===== src/rtl/sd_start_pkg.sv =====
// Shared definitions for the SD card start controller: state encoding,
// debug-word field offsets and the lowest-pressed-channel helper.
package sd_start_pkg;

   typedef enum logic [3:0] {
      ST_IDLE   = 4'd0,
      ST_ARMING = 4'd1,
      ST_START  = 4'd2,
      ST_WAIT   = 4'd3,
      ST_DONE   = 4'd4,
      ST_FAIL   = 4'd5
   } state_t;

   localparam int DBG_PRESS_LSB = 0;
   localparam int DBG_RETRY_LSB = 4;
   localparam int DBG_SEL_LSB   = 8;
   localparam int DBG_STATE_LSB = 12;

   function automatic logic [3:0] lowest_idx(input logic [15:0] v);
      logic [3:0] idx;
      idx = 4'd0;
      for (int i = 15; i >= 0; i--) begin
         if (v[i]) begin
            idx = 4'(i);
         end else begin
            idx = idx;
         end
      end
      return idx;
   endfunction

endpackage


===== src/rtl/sd_start_tick_pulser.sv =====
// Per-button two-flop synchroniser sampled on tick, with a rising-edge pulse
// that lasts exactly one tick and ignores buttons already held at reset.
module tick_pulser
   import sd_start_pkg::*;
(
   input  logic clk,
   input  logic reset,
   input  logic tick,
   input  logic pb,
   output logic press
);

   logic       s1_r;
   logic       s2_r;
   logic [1:0] vld_r;
   logic       armed_r;
   logic       armed_nxt_s;

   // A genuine low sample must be seen before any rising edge counts.
   assign armed_nxt_s = armed_r | (vld_r[1] & ~s2_r);

   // Synchroniser, fill tracking and registered edge pulse, all on tick.
   always_ff @(posedge clk or posedge reset) begin
      if (reset) begin
         s1_r    <= 1'b0;
         s2_r    <= 1'b0;
         vld_r   <= 2'b00;
         armed_r <= 1'b0;
         press   <= 1'b0;
      end else if (tick) begin
         s1_r    <= pb;
         s2_r    <= s1_r;
         vld_r   <= {vld_r[0], 1'b1};
         armed_r <= armed_nxt_s;
         press   <= s1_r & ~s2_r & armed_nxt_s;
      end
   end

endmodule


===== src/rtl/sd_start_ctrl.sv =====
// Push-button start sequencer for NCH targets, stepping on a prescaled tick.
// Optional feature: define SD_START_RETRY_EN to restart after a done timeout.
module sd_start_ctrl
   import sd_start_pkg::*;
#(
   parameter int DIV_BITS      = 17,
   parameter int NCH           = 4,
   parameter int ARM_PRESSES   = 2,
   parameter int TIMEOUT_TICKS = 255,
   parameter int MAX_RETRY     = 3
) (
   input  logic            clk_raw,
   input  logic            reset,
   input  logic [NCH-1:0]  pb_raw,
   input  logic [NCH-1:0]  done_i,
   output logic [NCH-1:0]  start_o,
   output logic            busy,
   output logic            fail,
   output logic [15:0]     debug
);

`ifdef SD_START_RETRY_EN
   localparam bit RETRY_EN = 1'b1;
`else
   localparam bit RETRY_EN = 1'b0;
`endif

   logic [DIV_BITS-1:0] presc_r;
   logic                tick_s;
   logic [NCH-1:0]      press_s;
   state_t              state_r, state_nxt;
   logic [3:0]          sel_r, sel_nxt;
   logic [3:0]          cnt_r, cnt_nxt;
   logic [3:0]          retry_r, retry_nxt;
   logic [7:0]          timer_r, timer_nxt;
   logic                gap_r, gap_nxt;
   logic [NCH-1:0]      sel_mask_s, sel_mask_nxt_s, start_nxt_s;
   logic                press_any_s, press_sel_s, done_sel_s, timeout_s;
   logic [3:0]          cnt_inc_s;
   logic [7:0]          timer_inc_s;
   logic                busy_nxt_s, fail_nxt_s;
   logic [15:0]         debug_nxt_s;

   function automatic logic [NCH-1:0] onehot(input logic [3:0] idx);
      logic [NCH-1:0] m;
      for (int i = 0; i < NCH; i++) begin
         m[i] = (idx == 4'(i));
      end
      return m;
   endfunction

   // Free-running prescaler; its wrap is the only timebase for the FSM.
   always_ff @(posedge clk_raw or posedge reset) begin
      if (reset) begin
         presc_r <= {DIV_BITS{1'b0}};
      end else begin
         presc_r <= presc_r + DIV_BITS'(1);
      end
   end

   assign tick_s = (presc_r == {DIV_BITS{1'b1}});

   for (genvar g = 0; g < NCH; g++) begin : g_ch
      tick_pulser u_pulser (
         .clk   (clk_raw),
         .reset (reset),
         .tick  (tick_s),
         .pb    (pb_raw[g]),
         .press (press_s[g])
      );
   end

   assign sel_mask_s  = onehot(sel_r);
   assign press_any_s = |press_s;
   assign press_sel_s = (press_s == sel_mask_s);
   assign done_sel_s  = |(done_i & sel_mask_s);
   assign timeout_s   = (timer_r >= 8'(TIMEOUT_TICKS - 1));
   assign cnt_inc_s   = (cnt_r == 4'hF) ? cnt_r : cnt_r + 4'd1;
   assign timer_inc_s = (timer_r == 8'hFF) ? timer_r : timer_r + 8'd1;

   // Next-state and counter updates; nothing moves between ticks.
   always_comb begin
      state_nxt = state_r;
      sel_nxt   = sel_r;
      cnt_nxt   = cnt_r;
      retry_nxt = retry_r;
      timer_nxt = timer_r;
      gap_nxt   = gap_r;
      if (tick_s) begin
         case (state_r)
            ST_IDLE: begin
               if (press_any_s) begin
                  sel_nxt   = lowest_idx(16'(press_s));
                  cnt_nxt   = 4'd1;
                  retry_nxt = 4'd0;
                  timer_nxt = 8'd0;
                  gap_nxt   = 1'b0;
                  state_nxt = (ARM_PRESSES == 1) ? ST_START : ST_ARMING;
               end else begin
                  state_nxt = ST_IDLE;
               end
            end
            ST_ARMING: begin
               if (press_sel_s) begin
                  cnt_nxt   = cnt_inc_s;
                  timer_nxt = 8'd0;
                  state_nxt = (cnt_inc_s >= 4'(ARM_PRESSES)) ? ST_START : ST_ARMING;
               end else if (press_any_s || timeout_s) begin
                  cnt_nxt   = 4'd0;
                  state_nxt = ST_IDLE;
               end else begin
                  timer_nxt = timer_inc_s;
               end
            end
            ST_START: begin
               timer_nxt = 8'd0;
               gap_nxt   = 1'b0;
               state_nxt = ST_WAIT;
            end
            ST_WAIT: begin
               if (done_sel_s) begin
                  state_nxt = ST_DONE;
               end else if (timeout_s) begin
                  // A restart holds start low for one tick before re-asserting.
                  if (RETRY_EN && (retry_r < 4'(MAX_RETRY))) begin
                     retry_nxt = (retry_r == 4'hF) ? retry_r : retry_r + 4'd1;
                     gap_nxt   = 1'b1;
                     state_nxt = ST_START;
                  end else begin
                     state_nxt = ST_FAIL;
                  end
               end else begin
                  timer_nxt = timer_inc_s;
               end
            end
            ST_DONE: begin
               if (press_sel_s) begin
                  cnt_nxt   = 4'd0;
                  state_nxt = ST_IDLE;
               end else begin
                  state_nxt = ST_DONE;
               end
            end
            ST_FAIL: begin
               if (press_any_s) begin
                  cnt_nxt   = 4'd0;
                  retry_nxt = 4'd0;
                  state_nxt = ST_IDLE;
               end else begin
                  state_nxt = ST_FAIL;
               end
            end
            default: begin
               gap_nxt   = 1'b0;
               state_nxt = ST_IDLE;
            end
         endcase
      end else begin
         state_nxt = state_r;
      end
   end

   // Output values computed from the next state so the registered outputs align with it.
   always_comb begin
      sel_mask_nxt_s = onehot(sel_nxt);
      if (((state_nxt == ST_START) && !gap_nxt) || (state_nxt == ST_WAIT) ||
          (state_nxt == ST_DONE)) begin
         start_nxt_s = sel_mask_nxt_s;
      end else begin
         start_nxt_s = {NCH{1'b0}};
      end
      busy_nxt_s  = (state_nxt == ST_ARMING) || (state_nxt == ST_START) ||
                    (state_nxt == ST_WAIT);
      fail_nxt_s  = (state_nxt == ST_FAIL);
      debug_nxt_s = 16'h0000;
      debug_nxt_s[DBG_STATE_LSB +: 4] = state_nxt;
      debug_nxt_s[DBG_SEL_LSB   +: 4] = sel_nxt;
      debug_nxt_s[DBG_RETRY_LSB +: 4] = retry_nxt;
      debug_nxt_s[DBG_PRESS_LSB +: 4] = cnt_nxt;
   end

   // State, counters and outputs; reset clears start_o without waiting for a tick.
   always_ff @(posedge clk_raw or posedge reset) begin
      if (reset) begin
         state_r <= ST_IDLE;
         sel_r   <= 4'd0;
         cnt_r   <= 4'd0;
         retry_r <= 4'd0;
         timer_r <= 8'd0;
         gap_r   <= 1'b0;
         start_o <= {NCH{1'b0}};
         busy    <= 1'b0;
         fail    <= 1'b0;
         debug   <= 16'h0000;
      end else begin
         state_r <= state_nxt;
         sel_r   <= sel_nxt;
         cnt_r   <= cnt_nxt;
         retry_r <= retry_nxt;
         timer_r <= timer_nxt;
         gap_r   <= gap_nxt;
         start_o <= start_nxt_s;
         busy    <= busy_nxt_s;
         fail    <= fail_nxt_s;
         debug   <= debug_nxt_s;
      end
   end

endmodule


===== config.mk =====
export PLATFORM = ihp-sg13g2
export DESIGN_NAME = sd_start_ctrl
export DESIGN_NICKNAME = d
export VERILOG_FILES = /design/src/rtl/sd_start_pkg.sv /design/src/rtl/sd_start_tick_pulser.sv /design/src/rtl/sd_start_ctrl.sv
export SDC_FILE = /design/constraint.sdc
export NUM_CORES = 1
export LEC_CHECK = 0
export ABC_CLOCK_PERIOD_IN_PS = 2000
export BUFFER_PORTS_ARGS = -buffer_cell sg13g2_buf_2
export CORE_MARGIN = 22
export CORE_UTILIZATION = 45
export DETAILED_ROUTE_END_ITERATION = 12
export GPL_TIMING_DRIVEN = 0
export PLACE_DENSITY = 0.68
export RECOVER_POWER = 100
export SLEW_MARGIN = 10
export SYNTH_ARGS = -nofsm -noshare
export SYNTH_HDL_FRONTEND = slang
export SYNTH_SLANG_ARGS = --single-unit

===== constraint.sdc =====
create_clock -name clk_raw -period 2 [get_ports clk_raw]
set_clock_uncertainty 0.05 [all_clocks]
set_input_delay 0.1 -clock clk_raw [delete_from_list [all_inputs] [get_ports clk_raw]]
set_output_delay 0.1 -clock clk_raw [all_outputs]
set_load 0.02 [all_outputs]

== Yosys cells after proc, flatten, opt, wreduce, memory -nomap -nowiden ==
Cells that the tools add are included.

* Bits in registers: 88
* Bits in latches: 0
* Bits in writable memories: 0
* ROM bits: 0
* Input port bits: 10
* Memories: 0

* $add $sub $neg: 3
* $mul: 0
* Div/mod/pow operators: 0
* $lt $le $gt $ge: 2
* Eq/ne operators: 24
* Shifts and indexed selects: 0
* Mux-type cells: 39
* Bitwise logic cells: 21
* Reduce and logical (&&, ||, !) cells: 16

{| class="wikitable"
|+ Operator list
! cell !! number
|-
| two-way mux 4 bit || 22
|-
| two-way mux 8 bit || 6
|-
| == test 4 x 2 -> 1 bit, second input constant || 8
|-
| case mux 8 bit (4 select lines) || 1
|-
| case mux 4 bit (6 select lines) || 1
|-
| adder 17 x 1 -> 17 bit, second input constant || 1
|-
| == test 17 bit, second input constant || 1
|-
| == test 4 x 1 -> 1 bit, second input constant || 4
|-
| == test 4 x 3 -> 1 bit, second input constant || 4
|-
| case mux 4 bit (4 select lines) || 1
|-
| bitwise AND 1 bit || 12
|-
| logical NOT 4 bit || 3
|-
| OR reduction 4 bit || 3
|-
| adder 8 x 1 -> 8 bit, second input constant || 1
|-
| == test 8 bit, second input constant || 1
|-
| greater-or-equal comparator 8 bit, second input constant || 1
|-
| two-way mux 3 bit || 2
|-
| inequality test 2 bit, second input constant || 3
|-
| AND reduction 6 bit || 1
|-
| logical OR 1 bit || 5
|-
| adder 4 x 1 -> 4 bit, second input constant || 1
|-
| bitwise AND 4 bit || 1
|-
| == test 4 bit || 1
|-
| == test 4 bit, second input constant || 1
|-
| 11 further kinds || 20
|}

== Longest topological paths before layout ==
* Word-level depth: 12
* Depth in mapped cells: 10
* Mapped depth without buffers: 8

== Cells and area by module ==
From an unflattened synthesis, not the netlist that was laid out.

* Cell total of the unflattened synthesis: 346
* Area total of the unflattened synthesis: 6,215.8 µm²

{| class="wikitable"
|+ By module, submodules not included
! module !! times used !! cells each !! area an instance (µm²)
|-
| sd_start_ctrl || 1 || 274 || 4,452.2
|-
| tick_pulser || 4 || 18 || 440.9
|}

== Least setup slack after synthesis ==
OpenSTA, ideal clock, no wires.

* Path kind: register to register
* Start point: register presc_r[0]
* End point: register timer_r[0]
* Data arrival time: 1.321 ns
* Required time: 1.828 ns
* Slack: 0.507 ns
* Cell stages (with the launch flop): 9
* Path buffers: 2
* Period minus slack after synthesis: 1.493 ns
* Cell sequence: dfrbpq_1 nand4_1 nor3_2 and2_1 buf_8 nand3_1 a21oi_2 buf_8 mux2_1

* Cells in the longest elaborated chain, start to end: 2

{| class="wikitable"
|+ Ends and longest elaborated chain
! item !! RTL line !! RTL
|-
| start: declaration || sd_start_ctrl.sv:28 || <nowiki>logic [DIV_BITS-1:0] presc_r;</nowiki>
|-
| start signal: assignment || sd_start_ctrl.sv:55 || <nowiki>presc_r <= {DIV_BITS{1'b0}};</nowiki>
|-
| start signal: assignment || sd_start_ctrl.sv:57 || <nowiki>presc_r <= presc_r + DIV_BITS'(1);</nowiki>
|-
| == test 17 bit || sd_start_ctrl.sv:61 || <nowiki>assign tick_s = (presc_r == {DIV_BITS{1'b1}});</nowiki>
|-
| AND reduction 6 bit (no source line) || - ||
|-
| end signal: assignment || sd_start_ctrl.sv:200 || <nowiki>timer_r <= timer_nxt;</nowiki>
|-
| end: declaration || sd_start_ctrl.sv:35 || <nowiki>logic [7:0] timer_r, timer_nxt;</nowiki>
|}

No other way between the ends.
A chain may end at the register's enable or synchronous reset.

== Worst setup path after layout ==
Same ends and word-level chain as after synthesis.

==> metrics.txt <==
peak supply drop=0.00509 V; Metal2 WL=4670 um; clock latency on the worst-skew pair=0.32 ns; CTS resizes=0; mean area per synthesized cell=17.6 um^2; Metal3 WL=about 3700 um; sequential area share after synthesis=approximately 54%; final slew viol count=0; Bufs and invs on worst path=4; CTS tree=done; post-synth top area cell=dfrbpq_1; crit end category=flip-flop; overall routing resource usage=5.21%; Unique masters post-synth=33; post-DP HPWL=6560 um; Startpoint Class=flip-flop; setup ws final=between 0.15 and 0.2 ns; setup violators final=0; min cycle time layout=1.85 ns; cell family with most CP delay=simple AND/OR/NAND/NOR gates; WS Path Type=flip-flop to flip-flop; Die Wd=155 um; num rows=29; post-placement setup slack=about 0.086 ns; Worst Hold Margin=0.128 ns; IO Port Bufs=27; CP Max Fanout=8; CTS Sinks=62; Gate Count Post-Synth=317; Power Dens Cells=409 mW/mm^2; Synth top cells by count=62 x dfrbpq_1, 31 x nand2_1, 27 x a21oi_1; critical path depth=10; Final Hold Viols=0; Tightest Pin Transition=around 0.39 ns; Critical Path End=timer_r[0]; most frequent CP cell=buf_8; core area=0.0122 mm^2; CTS buffer count=17; Iter 0 DRT Violations=~100; CP max stage cell=dfrbpq_1; clk root buf=buf_4; layout cell share with drive strength beyond 1=8.48%; r2r endpoint=timer_r[0]; setup_tns=0 ns; DR WL/cell=22.3 um; RSZ-0062 raised after global routing=no; top cells by area, synth=dfrbpq_1 54%, a21oi_1 4.4%, nand2_1 4.0%, mux2_1 3.9%, o21ai_1 3.4%; initial antenna violation count=0; clk slew on worst S/H paths=0.03 ns; n_taps=0; violated checks=max-fanout violations; Area Overhead vs Synth=14.7%; fmax=542 MHz; most frequent cell after synthesis=dfrbpq_1; Rel. slew slack=84.5%; Worst Path Arrival=2.00 ns; Initial Util=45.8%; CP cell instances=nand4_1 > buf_2 > nor3_2 > and2_1 > buf_8 > nand3_1 > a21oi_2 > buf_8 > buf_1 > mux2_1; Final period util=between 90 and 100%; Syn. warnings=1; status=finished, violations left; synthesis-stage register bit count=62; largest net degree at the start of global routing=17; Final Net Count=399; crit-path max cell delay=0.23 ns; worst-case reg-to-reg path depth=10; vias post-DR=2378; Clock Tree Buf Depth=2; R2R setup slack=0.15 ns; ys flop type=dfrbpq_1; Metal4 Wirelength=276 um; GPL Wtd Cong=0.473; top cell type's share of synthesized area=54.3%; max_cap viols=0; pins over their fanout limit=1; RR Startpoint=presc_r[0]; leakage=between 300 and 400 nW; diode count=0; htree depth=4; Hold Crit Class=input port to asynchronous set/reset pin; I/O pin cnt=32; Required @ worst endpoint=2.15 ns; antenna-violating nets left=0; GRT overflow=0; vias per cell=6.11; Filler Cell Count=682; CP startpoint=presc_r[0]; drt drc=0; die area=0.0242 mm^2; die height=155 um; vias in the first global route=2403; global-route wire length before repair=14200 um; routed wire length=8690 um; drt pass-1 iters=4; synthesized area=about 0.0056 mm^2
through the flow:
step                instance area (um^2)  utilization, %  instances  total power [W]
global route                        6420            52.6        389          0.00271
floorplan                           5620               -        320          0.00169
global placement                    5860            48.0        347          0.00170
finish                              6420            52.6        389          0.00262
CTS                                 6450            52.9        387          0.00265
detailed placement                  5980            49.0        364          0.00170
layer usage:
metal | vias up | share of wire (%) | GRT usage, %
Metal2 | 1034 | 54 | 13.3
Metal5 | - | 0 | 0
Metal3 | 50 | 43 | 8.15
Metal1 | 1294 | - | -
Metal4 | 0 | 3.2 | 0.0768
flip-flops by register name, indices dropped and copies added, names as in the netlist:
register	count
start_o	4
debug	3
g_ch.u_pulser.press	4
g_ch.u_pulser.s2_r	4
sel_r	3
gap_r	1
g_ch.u_pulser.s1_r	4
fail	1
presc_r	17
timer_r	8
g_ch.u_pulser.armed_r	4
g_ch.u_pulser.vld_r	2
busy	1
state_r	3
cnt_r	3
power by group:
group / switching (W) / internal (W)
clock: 0.000329 / 0.000603
sequential: 0 / 0.00165
combinational: 0.0000234 / 0.0000139
logic make-up (layout without fill, tap and decap cells):
kind of cell,after synthesis,count (layout),share of synthesized area (%)
AOI/OAI and AO/OA,72,72,13.3
buffers and inverters,38,107,4.87
muxes,12,12,3.89
and+or+nand+nor,116,116,19.4
other,1,4,0.130
DFF,62,62,54.3
xor gates and xnor gates,16,16,4.15
tightest hold or removal path, cell delays in order:
cell and delay, ns:
buf_2 0.06, inv_1 0.03, buf_1 0.17
area by class of cell:
cell class	instances	area (um^2)	share of cell area, %
flip-flops and latches	62	3040	47.3
multi-input cells	216	2270	35.3
repair buffers	50	417	6.50
clock buffers	17	392	6.11
plain buffers	14	134	2.09
inverters	24	131	2.04
tie cells	4	29.0	0.452
clock inverters	2	10.9	0.170
timing repair:
action,4_1_cts,5_1_grt
setup endpoints to repair,0,3
setup buffers,0,2
hold endpoints to repair,4,0
hold buffers,4,0
cell usage in the layout (no fill, tap or decap), drive strengths merged:
| cell type | instances |
|---|---|
| xor2 | 5 |
| or4 | 1 |
| o21ai | 21 |
| xnor2 | 11 |
| a21o | 9 |
| and2 | 9 |
| and3 | 3 |
| nand3b | 4 |
| and4 | 2 |
| nand2 | 32 |
| nand3 | 17 |
| nor4 | 4 |
| a21oi | 29 |
| nand2b | 7 |
| dlygate4sd3 | 4 |
| mux2 | 12 |
| dfrbpq | 62 |
| or3 | 3 |
| a22oi | 7 |
| nand4 | 11 |
| a221oi | 6 |
| inv | 26 |
| nor2 | 10 |
| tielo | 4 |
| buf | 77 |
| or2 | 4 |
| nor3 | 6 |
| nor2b | 3 |
worst min-delay path by stage:
stage / startpoint / to / slack [ns]
after floorplan: pb_raw[0] / g_ch[0].u_pulser.s1_r / 0.18
after global routing: reset / timer_r[2] / 0.14
after detailed placement: gap_r / gap_r / 0.21
after CTS: reset / timer_r[2] / 0.13
final: reset / timer_r[2] / 0.13
after global placement: gap_r / gap_r / 0.21
Note: power is estimated with default switching activity, not from simulation.
